$ cat src/rtl/spi_pkg.sv
// Shared types and constants for the SPI transfer sequencer.
package spi_pkg;

  typedef enum logic [2:0] {
    ST_IDLE,
    ST_CONFIG,
    ST_START,
    ST_WAIT,
    ST_RESP
  } state_e;

  // cpol/cpha positions are offsets above the width field of the mode word
  localparam int CFG_CPOL_BIT = 1;
  localparam int CFG_CPHA_BIT = 0;

  function automatic int cfg_width(input int max_width_log);
    return max_width_log + 2;
  endfunction

endpackage

$ cat src/rtl/spi_watchdog.sv
// Transfer watchdog: counts enabled cycles and flags the cycle whose count reaches the limit.
module spi_watchdog #(
  parameter int TIMEOUT_LOG = 16
) (
  input  logic clk,
  input  logic rst_n,
  input  logic clear_i,
  input  logic enable_i,
  output logic limit_o
);

  localparam logic [TIMEOUT_LOG-1:0] LIMIT = '1;

  logic [TIMEOUT_LOG-1:0] count_q, count_d;

  always_comb begin
    count_d = count_q;
    if (clear_i) begin
      count_d = '0;
    end else if (enable_i && (count_q != LIMIT)) begin
      count_d = count_q + 1'b1;
    end
  end

  always_ff @(posedge clk) begin
    if (!rst_n) begin
      count_q <= '0;
    end else begin
      count_q <= count_d;
    end
  end

  // High in the enabled cycle whose increment lands on the limit
  assign limit_o = enable_i && (count_q >= (LIMIT - 1'b1));

endmodule

$ cat src/rtl/spi_transfer_ctrl.sv
// Sequences single SPI transfers: optional mode reload, start strobe, watched wait, response.
module spi_transfer_ctrl
  import spi_pkg::*;
#(
  parameter int SPI_MAX_WIDTH_LOG = 4,
  parameter int TIMEOUT_LOG       = 16,
  localparam int DW = 2**SPI_MAX_WIDTH_LOG,
  localparam int CW = cfg_width(SPI_MAX_WIDTH_LOG)
) (
  input  logic          clk,
  input  logic          rst_n,
  input  logic          req_valid,
  output logic          req_ready,
  input  logic [CW-1:0] req_cfg,
  input  logic [DW-1:0] req_data,
  output logic          rsp_valid,
  input  logic          rsp_ready,
  output logic [DW-1:0] rsp_data,
  output logic          rsp_timeout,
  output logic          config_req,
  output logic [CW-1:0] config_data,
  output logic          spi_start,
  input  logic          spi_finish,
  output logic [DW-1:0] spi_din,
  input  logic [DW-1:0] spi_dout,
  output logic          busy
);

  state_e        state_q, state_d;
  logic [CW-1:0] cur_cfg_q, cur_cfg_d;
  logic [CW-1:0] applied_cfg_q, applied_cfg_d;
  logic          cfg_loaded_q, cfg_loaded_d;
  logic [DW-1:0] din_q, din_d;
  logic [DW-1:0] rsp_data_q, rsp_data_d;
  logic          rsp_timeout_q, rsp_timeout_d;
  logic          wd_limit;

  always_comb begin
    state_d       = state_q;
    cur_cfg_d     = cur_cfg_q;
    applied_cfg_d = applied_cfg_q;
    cfg_loaded_d  = cfg_loaded_q;
    din_d         = din_q;
    rsp_data_d    = rsp_data_q;
    rsp_timeout_d = rsp_timeout_q;
    case (state_q)
      ST_IDLE: begin
        if (req_valid && req_ready) begin
          cur_cfg_d = req_cfg;
          din_d     = req_data;
          state_d   = (!cfg_loaded_q || (req_cfg != applied_cfg_q)) ? ST_CONFIG : ST_START;
        end
      end
      ST_CONFIG: begin
        applied_cfg_d = cur_cfg_q;
        cfg_loaded_d  = 1'b1;
        state_d       = ST_START;
      end
      ST_START: state_d = ST_WAIT;
      ST_WAIT: begin
        // A finish arriving on the limit cycle still counts as a completed transfer
        if (spi_finish) begin
          rsp_data_d    = spi_dout;
          rsp_timeout_d = 1'b0;
          state_d       = ST_RESP;
        end else if (wd_limit) begin
          rsp_data_d    = '0;
          rsp_timeout_d = 1'b1;
          cfg_loaded_d  = 1'b0;
          state_d       = ST_RESP;
        end
      end
      ST_RESP: begin
        if (rsp_ready) state_d = ST_IDLE;
      end
      default: state_d = ST_IDLE;
    endcase
  end

  always_ff @(posedge clk) begin
    if (!rst_n) begin
      state_q       <= ST_IDLE;
      cur_cfg_q     <= '0;
      applied_cfg_q <= '0;
      cfg_loaded_q  <= 1'b0;
      din_q         <= '0;
      rsp_data_q    <= '0;
      rsp_timeout_q <= 1'b0;
    end else begin
      state_q       <= state_d;
      cur_cfg_q     <= cur_cfg_d;
      applied_cfg_q <= applied_cfg_d;
      cfg_loaded_q  <= cfg_loaded_d;
      din_q         <= din_d;
      rsp_data_q    <= rsp_data_d;
      rsp_timeout_q <= rsp_timeout_d;
    end
  end

  spi_watchdog #(
    .TIMEOUT_LOG(TIMEOUT_LOG)
  ) u_watchdog (
    .clk     (clk),
    .rst_n   (rst_n),
    .clear_i (state_q == ST_START),
    .enable_i(state_q == ST_WAIT),
    .limit_o (wd_limit)
  );

  assign req_ready   = rst_n && (state_q == ST_IDLE);
  assign rsp_valid   = (state_q == ST_RESP);
  assign rsp_data    = rsp_data_q;
  assign rsp_timeout = rsp_timeout_q;
  assign config_req  = (state_q == ST_CONFIG);
  assign config_data = (state_q == ST_CONFIG) ? cur_cfg_q : applied_cfg_q;
  assign spi_start   = (state_q == ST_START);
  assign spi_din     = din_q;
  assign busy        = (state_q != ST_IDLE);

endmodule

$ cat config.mk
export PLATFORM = asap7
export DESIGN_NAME = spi_transfer_ctrl
export DESIGN_NICKNAME = d
export VERILOG_FILES = /design/src/rtl/spi_pkg.sv /design/src/rtl/spi_watchdog.sv /design/src/rtl/spi_transfer_ctrl.sv
export SDC_FILE = /design/constraint.sdc
export NUM_CORES = 1
export LEC_CHECK = 0
export BUFFER_PORTS_ARGS = -buffer_cell BUFx2_ASAP7_75t_R
export CAP_MARGIN = 20
export CORE_MARGIN = 1
export CORE_UTILIZATION = 58
export CORNER = WC
export CTS_CLUSTER_DIAMETER = 10
export CTS_CLUSTER_SIZE = 40
export DETAILED_ROUTE_END_ITERATION = 7
export GPL_TIMING_DRIVEN = 0
export HOLD_SLACK_MARGIN = 10.0
export PLACE_DENSITY = 0.87
export SYNTH_ARGS = -nofsm -noshare
export SYNTH_HDL_FRONTEND = slang
export SYNTH_SLANG_ARGS = --single-unit
$ cat constraint.sdc
# times in ps, capacitances in fF
create_clock -name clk -period 870 [get_ports clk]
set_clock_uncertainty 10 [all_clocks]
set_input_delay 130.5 -clock clk [delete_from_list [all_inputs] [get_ports clk]]
set_output_delay 130.5 -clock clk [all_outputs]
set_load 0.5 [all_outputs]
==> impl_metrics.ini, run 1 <==
[global_routing]
grt_pass1_vias = 3020
grt_overflow = 0
grt_pass1_wl_um = 1280
grt_max_degree = 13
grt_util_all_layers_pct = 8.95

[final_layout]
drive_gt1_share_pct = 43.7
fin_util_pct = 73.9
fin_nets = 464
stdcell_area_um2 = 52.1
diodes = 0
stdcell_count = 488
syn_to_final_growth_pct = 24.4

[timing]
final.period_utilization_pct = 69.8
fmax_mhz = 1650
hold_viol = 0
slew_headroom_pct = 63.9
hold-worst-slack_ps = 44.4
min_period_ps = 607
finalMaxSlewViolations = 0
rsz0062_at_grt = false
tns_ps = 0
worst_pin_slew_ps = 115
setup_viol = 0
finalWorstSetupSlack_ps = 263

[pwr]
power_frac_clock_pct = 25.8
sequentialPowerShare_pct = 42.0
internal-power_uw = 164
powerDensity_nw_per_um2 = 4450
combPwrFrac_pct = 32.1
switchingPower_uw = 67.1
p_sw_share_pct = 29.0
finalPower_uw = 232
ir_drop_mv = 1.31
power_leakage_nw = 699

[yosys]
synthSimpleGateAreaFrac_pct = 22.0
ys_ff_latch = 65
ys_seq_area_share_pct = 45.2
yosysWarnings = 1
syn_avg_cell_area_um2 = 0.129
yosys.area_share.adder_pct = 0
synth_compound_area_share_pct = 16.3
synthArstFlopShare_pct = 0
synthesis.nets = 367
synth_comb_area_leader = simple AND/OR/NAND/NOR gates
ys.flop_type = DFFHQNx1
synthCells = 324
synth-xor-area-share_pct = 5.01
synthesis.area_um2 = 41.9
synth.distinct_cells = 35

[critical_path]
crit_path_cell_trace = BUFx2 > INVx1 > OR3x1 > BUFx2 > NAND2x1 > OA21x2 > BUFx2
critPathMaxStageDelay_ps = 83
cp-end-kind = output port
path_common_cell = BUFx2
critPathArrivalTime_ps = 467
path_max_fanout = 10
slowest_stage = DFFHQNx1
cp-start-kind = register
path_class = register to output port
crit_required_ps = 730

[floorplan]
die_y_um = 10.5
dieArea_um2 = 110
rows = 31
chipWidth_um = 10.5
core_um2 = 70.5
ios = 87
initial_core_util_pct = 59.4

[placed_design]
place_area_um2 = 50.0
dpl_worst_slack_ps = 377
dp_hpwl_um = 595
place_inst = 472
portBuffers = 86
gp_congestion = 0.538

[cts]
cts_resized = 0
clock-sinks = 65
clk_latency_ps = 97
postCtsHoldBufs = 0
clkTransAtPathRegs_ps = 59
clockBufferDepth = 2
cts_htree_levels = 3
cts_tree = built
cts-root-buf = BUFx2
cts_setup_buffers = 0
cts_buffers = 9

[routing]
drtPass1Iterations = 4
drt-vias-per-instance = 6.34
wl_per_cell_um = 1.59
drt_wl_total_um = 775
ant_nets = 0
via_count = 3093
drt_iter0_drc = 67
drc = 0

[job]
max-cap-violations = 0

[worst_hold_path]
hp-class = input port to register

[run_status]
status = completed
## Yosys cell counts, types with 2 or more instances
master	instances	share of area, %
AND2x2	12	2.5
AND3x1	32	6.7
AO21x1	25	5.2
AO32x1	16	4.5
AOI211x1	2	0.84
AOI21x1	4	1.1
BUFx2	20	3.5
BUFx3	10	2.1
DFFHQNx1	65	45
INVx1	53	5.5
NAND2x1	13	2.7
NOR2x1	13	2.7
OA211x2	2	0.56
OA21x2	10	2.4
OAI21x1	2	0.56
OR3x1	8	1.7
OR4x1	2	0.49
OR4x2	7	1.9
OR5x1	2	0.56
XNOR2x2	10	3.8
XOR2x2	2	0.77
## flip-flops by register name, summed over array words and instances (netlist names)
name and flops:
applied_cfg_q 6, cfg_loaded_q 1, cur_cfg_q 6, rsp_data 16, rsp_timeout 1, spi_din 16
state_q 3, u_watchdog.count_q 16
## critical path, delay by kind of cell (launching register included)
| kind | cells | cell delay, ps |
|---|---|---|
| and+or+nand+nor | 2 | 91 |
| DFF | 1 | 83 |
| buffers and inverters | 4 | 157 |
| AOI/OAI and AO/OA | 1 | 38 |
## final timing paths
check | startpoint | endpoint | slack (ps) | cells after the start
max reg2reg | u_watchdog.count_q[1] | u_watchdog.count_q[13] | 377 | 5
max | state_q[1] | config_data[4] | 263 | 7
min reg2reg | u_watchdog.count_q[7] | u_watchdog.count_q[7] | 68 | 1
min | req_data[3] | spi_din[3] | 44 | 2
## cell type report
cell class | count | area, µm²
clock buffers | 13 | 1.85
plain buffers | 31 | 2.48
inverters | 53 | 2.32
flip-flops and latches | 65 | 19.0
repair buffers | 86 | 6.27
multi-input cells | 175 | 18.2
well taps | 62 | 1.81
fillers | 371 | 18.4
clock inverters | 3 | 0.277
## cells in the final DEF, fill, tap and decap left out, types with 2 or more instances in the layout
master / synthesis / routed
OA211x2: 2 / 2
NAND2x1: 13 / 13
AO21x1: 25 / 25
AO32x1: 16 / 16
BUFx3: 10 / 10
OA21x2: 10 / 10
BUFx2: 20 / 115
OR3x1: 8 / 8
DFFHQNx1: 65 / 65
AND2x2: 12 / 12
BUFx24: 0 / 2
AOI211x1: 2 / 2
OR4x2: 7 / 7
XOR2x2: 2 / 2
OR5x1: 2 / 2
INVx1: 53 / 53
AOI21x1: 4 / 4
OAI21x1: 2 / 2
OR4x1: 2 / 2
INVx5: 0 / 2
AND3x1: 32 / 32
XNOR2x2: 10 / 10
NOR2x1: 13 / 13
## routing by layer
metal	global-route usage, %	up-vias	wire (µm)
M6	0	0	0
M3	17.8	192	362
M2	17.7	1581	279
M1	-	1263	-
M4	4.70	57	88
M7	0	-	0
M5	3.79	0	44
## power by group through the flow
stage               clock network, mW  logic, mW  registers [mW]
finish                         0.0599     0.0744          0.0974
global route                   0.0622     0.0786          0.0981
CTS                            0.0599     0.0748          0.0975
detailed placement                  0     0.0742           0.101
global placement                    0     0.0736           0.101
floorplan                           0     0.0521           0.100
## cells by family after synthesis
| logic type | after synthesis |
|---|---|
| AO/OA/AOI/OAI | 64 |
| XOR/XNOR | 13 |
| buffers and inverters | 84 |
| flip-flops | 65 |
| AND/OR/NAND/NOR | 98 |
Power figures use the tool's default switching activity.
==> inputs of run 2 (changes only) <==
--- a/config.mk
+++ b/config.mk
@@ -8,14 +8,14 @@
 export BUFFER_PORTS_ARGS = -buffer_cell BUFx2_ASAP7_75t_R
 export CAP_MARGIN = 20
 export CORE_MARGIN = 1
-export CORE_UTILIZATION = 58
+export CORE_UTILIZATION = 53
 export CORNER = WC
 export CTS_CLUSTER_DIAMETER = 10
 export CTS_CLUSTER_SIZE = 40
 export DETAILED_ROUTE_END_ITERATION = 7
 export GPL_TIMING_DRIVEN = 0
 export HOLD_SLACK_MARGIN = 10.0
-export PLACE_DENSITY = 0.87
+export PLACE_DENSITY = 0.81
 export SYNTH_ARGS = -nofsm -noshare
 export SYNTH_HDL_FRONTEND = slang
 export SYNTH_SLANG_ARGS = --single-unit
==> constraint.sdc (replaced) <==
# times in ps, capacitances in fF
create_clock -name clk -period 610 [get_ports clk]
set_clock_uncertainty 10 [all_clocks]
set_input_delay 91.5 -clock clk [delete_from_list [all_inputs] [get_ports clk]]
set_output_delay 91.5 -clock clk [all_outputs]
set_load 0.5 [all_outputs]
==> run 2 against run 1 <==
Clock power up 5.7%. Count of clock-buffer cells in the layout unchanged. Die area up 7.6%. Combinational power up 45%. Critical endpoint unchanged. Global-route usage down 0.67 points. Largest cell class unchanged. Highest routed layer unchanged. Design area up 1.6%. Utilization down 4.7 points.
==> impl_metrics.ini, run 2 (same netlist as run 1, synthesis figures left out) <==
[cts]
clockBufferDepth = 2
cts_setup_buffers = 0
clk_latency_ps = 94
cts_buffers = 9
cts_htree_levels = 3
cts_tree = built
clkTransAtPathRegs_ps = 51
clock-sinks = 65
cts-root-buf = BUFx2

[critical_path]
cp-end-kind = output port
r2r_setup_slack_ps = 121
path_buf_inv = 4
r2r-start = u_watchdog.count_q[1]
critPathArrivalTime_ps = 466
crit_path_cell_trace = BUFx2 > INVx1 > OR3x1 > BUFx2 > NAND2x1 > OA21x2 > BUFx2
reg2regPathDepth = 5
r2r_end = u_watchdog.count_q[13]
crit_path_start = state_q[1]
crit_family = buffers and inverters
crit_required_ps = 508
path_class = register to output port
cp-start-kind = register
path_max_fanout = 10
slowest_stage = DFFHQNx1
path_common_cell = BUFx2
critPathMaxStageDelay_ps = 82
worstSetupPathDepth = 7
crit_end = config_data[4]

[routing]
ant_nets = 0
drt-vias-per-instance = 6.27
wl_per_cell_um = 1.61
via_count = 3191
drt_wl_total_um = 821
drt_iter0_drc = 74
drc = 0
drtPass1Iterations = 4

[timing]
min_period_ps = 568
hold_viol = 0
worst_pin_slew_ps = 114
tns_ps = 0
setup_viol = 0
final.period_utilization_pct = 93.1
rsz0062_at_grt = false
finalMaxSlewViolations = 0
slew_headroom_pct = 64.4
fmax_mhz = 1760

[final_layout]
mostFrequentLayoutCell = BUFx2
diodes = 0
syn_to_final_growth_pct = 26.3
stdcell_area_um2 = 52.9
fin_nets = 483
stdcell_count = 509
drive_gt1_share_pct = 46.1
mostFrequentLayoutCells = 135 x BUFx2, 65 x DFFHQNx1, 53 x INVx1

[floorplan]
rows = 32
chipWidth_um = 10.9
ios = 87
core_um2 = 76.5
die_y_um = 10.9
initial_core_util_pct = 54.8
dieArea_um2 = 119

[pwr]
powerDensity_nw_per_um2 = 5860
power_leakage_nw = 701
ir_drop_mv = 1.65

[global_routing]
grt_util_all_layers_pct = 8.28
grt_pass1_vias = 2993
grt_use_m4_pct = 4.88
grt_pass1_wl_um = 1300
grt_overflow = 0
grtUsagem2_pct = 17.4
grt_max_degree = 12
grtUsagem3_pct = 15.7
top_usage_layer = M2

[worst_hold_path]
hp-class = input port to register
min-delay-start = req_cfg[4]

[placed_design]
place_inst = 474
gp_congestion = 0.523
portBuffers = 86
place_area_um2 = 50.0
dp_hpwl_um = 595

[job]
max-cap-violations = 0

[run_status]
status = completed
[run 2: repair_timing]
item | 4_1_cts | 5_1_grt
resized for setup | 0 | 0
hold endpoints to repair | 7 | 12
hold buffers | 7 | 12
[run 2: report_power, final]
| part | internal [mW] | switching (mW) | leakage [nW] |
|---|---|---|---|
| clock | 0.0278 | 0.0355 | 23.7 |
| sequential | 0.130 | 0.00847 | 169 |
| combinational | 0.0575 | 0.0500 | 509 |
| total | 0.216 | 0.0939 | 701 |
[run 2: per-stage QoR]
step / hold slack [ps] / utilization (%) / power [mW] / setup WS, ps
floorplan: 65.4 / - / 0.217 / 148
global placement: 68.4 / 65.4 / 0.248 / 132
detailed placement: 68.7 / 65.4 / 0.249 / 129
CTS: 10.3 / 68.0 / 0.309 / 43.6
global route: 10.2 / 69.2 / 0.320 / 17.6
finish: 18.1 / 69.2 / 0.310 / 42.2
[run 2: metal layers]
metal,vias to the layer above,wire (µm)
M5,0,40
M3,202,381
M1,1301,-
M7,-,0
M2,1633,307
M6,0,0
M4,55,91
[run 2: area by class of cell]
class	count	area, µm²
Fill cell	387	23.6
Sequential cell	65	19.0
Multi-Input combinational cell	175	18.2
Timing Repair Buffer	105	7.65
Buffer	31	2.48
Inverter	53	2.32
Tap cell	64	1.87
Clock buffer	13	1.25
Clock inverter	3	0.248
[run 2: worst min-delay path by stage]
stage,depth (start not counted),to
6_report,2,cur_cfg_q[4]
5_1_grt,2,cur_cfg_q[2]
4_1_cts,2,spi_din[0]
3_5_place_dp,1,u_watchdog.count_q[7]
3_3_place_gp,1,u_watchdog.count_q[7]
2_1_floorplan,1,u_watchdog.count_q[7]
==> inputs of run 3 (changes only) <==
--- a/config.mk
+++ b/config.mk
@@ -15,7 +15,7 @@
 export DETAILED_ROUTE_END_ITERATION = 7
 export GPL_TIMING_DRIVEN = 0
 export HOLD_SLACK_MARGIN = 10.0
-export PLACE_DENSITY = 0.81
+export PLACE_DENSITY_LB_ADDON = 0.12
 export SYNTH_ARGS = -nofsm -noshare
 export SYNTH_HDL_FRONTEND = slang
 export SYNTH_SLANG_ARGS = --single-unit
==> run 3 against run 2 <==
Via count is 1.8% lower. Global-route usage up 0.14 points. Clock power rose by 58%. Sequential cell count unchanged. Register-to-register slack better by 5 ps. Cell count is 0.59% higher. Non-clock buffer count is 3 higher. Highest routed layer unchanged. Total power up 12%. Worst hold slack improved by 3.0 ps.
==> impl_metrics.ini, run 3 (same netlist as run 1, synthesis figures left out) <==
[critical_path]
path_max_fanout = 10
crit_required_ps = 508
crit_path_cell_trace = BUFx2 > INVx1 > OR3x1 > BUFx2 > NAND2x1 > OA21x2 > BUFx2
worstSetupPathDepth = 7
critPathMaxStageDelay_ps = 83
path_buf_inv = 4
cp-end-kind = output port
slowest_stage = DFFHQNx1
critPathArrivalTime_ps = 468
crit_family = buffers and inverters
path_common_cell = BUFx2
path_class = register to output port
reg2regPathDepth = 5
cp-start-kind = register

[routing]
ant_nets = 0
drt_iter0_drc = 56
via_count = 3134
drtPass1Iterations = 2
drc = 0
drt-vias-per-instance = 6.12
drt_wl_total_um = 807
wl_per_cell_um = 1.58

[timing]
setup_viol = 0
fmax_mhz = 1760
slew_headroom_pct = 64.0
worst_pin_slew_ps = 115
finalMaxSlewViolations = 0
min_period_ps = 570
rsz0062_at_grt = false
tns_ps = 0
final.period_utilization_pct = 93.4
hold_viol = 0
hold-worst-slack_ps = 21.1

[placed_design]
gp_congestion = 0.522
dp_hpwl_um = 600
place_area_um2 = 50.0
portBuffers = 86

[floorplan]
dieArea_um2 = 119
initial_core_util_pct = 54.8
die_y_um = 10.9
core_um2 = 76.5
rows = 32
ios = 87
chipWidth_um = 10.9

[global_routing]
grt_overflow = 0
grtUsagem3_pct = 16.9
grt_pass1_wl_um = 1320
grt_use_m4_pct = 4.41
top_usage_layer = M3
grt_pass1_vias = 3010
grt_util_all_layers_pct = 8.43
grtUsagem2_pct = 16.6
grt_max_degree = 13

[final_layout]
fin_nets = 486
mostFrequentLayoutCells = 137 x BUFx2, 65 x DFFHQNx1, 53 x INVx1
mostFrequentLayoutCell = BUFx2
stdcell_area_um2 = 54.2
drive_gt1_share_pct = 46.4
syn_to_final_growth_pct = 29.3
diodes = 0

[cts]
clk_latency_ps = 99
cts_htree_levels = 3
cts_tree = built
cts_setup_buffers = 0
clockBufferDepth = 2
cts_buffers = 9
clock-sinks = 65
clkTransAtPathRegs_ps = 55
cts-root-buf = BUFx2

[worst_hold_path]
hp-class = input port to register
hold_depth = 3

[pwr]
ir_drop_mv = 2.19
power_leakage_nw = 730
powerDensity_nw_per_um2 = 6400

[job]
max-cap-violations = 0

[run_status]
status = completed
## run 3: cell count changes in the layout (fill, tap and decap cells not counted)
cell,change
BUFx24,+3
BUFx2,+2
BUFx4f,-1
INVx3,-1
## run 3: worst min-delay path: stages
cell,delay [ps]
BUFx2,28
NAND2x1,15
AND3x1,23
## run 3: layer usage
layer	wire length [µm]	share of wire, %	vias up
M3	395	49	165
M1	-	-	1307
M5	40	5.0	0
M7	0	0	-
M2	303	38	1610
M4	67	8.3	52
M6	0	0	0
## run 3: where the power goes
group	total [mW]	internal [mW]	switching [mW]
Clock	0.100	0.0622	0.0379
Sequential	0.139	0.130	0.00846
Combinational	0.108	0.0577	0.0495
Total	0.347	0.250	0.0959
## run 3: repair_timing
item	4_1_cts	5_1_grt
hold buffers	17	5
endpoints found under the hold margin	17	5
resized for setup	0	0
## run 3: cell type report
cell class	instances	area (µm²)
clock inverter	2	0.175
tap	64	1.87
fill	429	22.3
multi-input combinational	175	18.2
clock buffer	14	2.38
sequential	65	19.0
buffer	31	2.48
inverter	53	2.32
timing repair buffer	108	7.87
## run 3: final timing paths
path | end | from | slack (ps)
max | config_data[3] | state_q[1] | 40
min | rsp_timeout | spi_finish | 21
max reg2reg | u_watchdog.count_q[13] | u_watchdog.count_q[1] | 126
min reg2reg | u_watchdog.count_q[7] | u_watchdog.count_q[7] | 69
## run 3: through the flow
stage | setup slack (ps) | cells | utilization [%] | power (mW)
5_1_grt | 19.6 | 512 | 70.8 | 0.356
3_3_place_gp | 133 | 474 | 65.4 | 0.248
3_5_place_dp | 135 | 474 | 65.4 | 0.249
2_1_floorplan | 148 | 324 | - | 0.217
6_report | 40.2 | 512 | 70.8 | 0.347
4_1_cts | 39.5 | 507 | 70.4 | 0.348
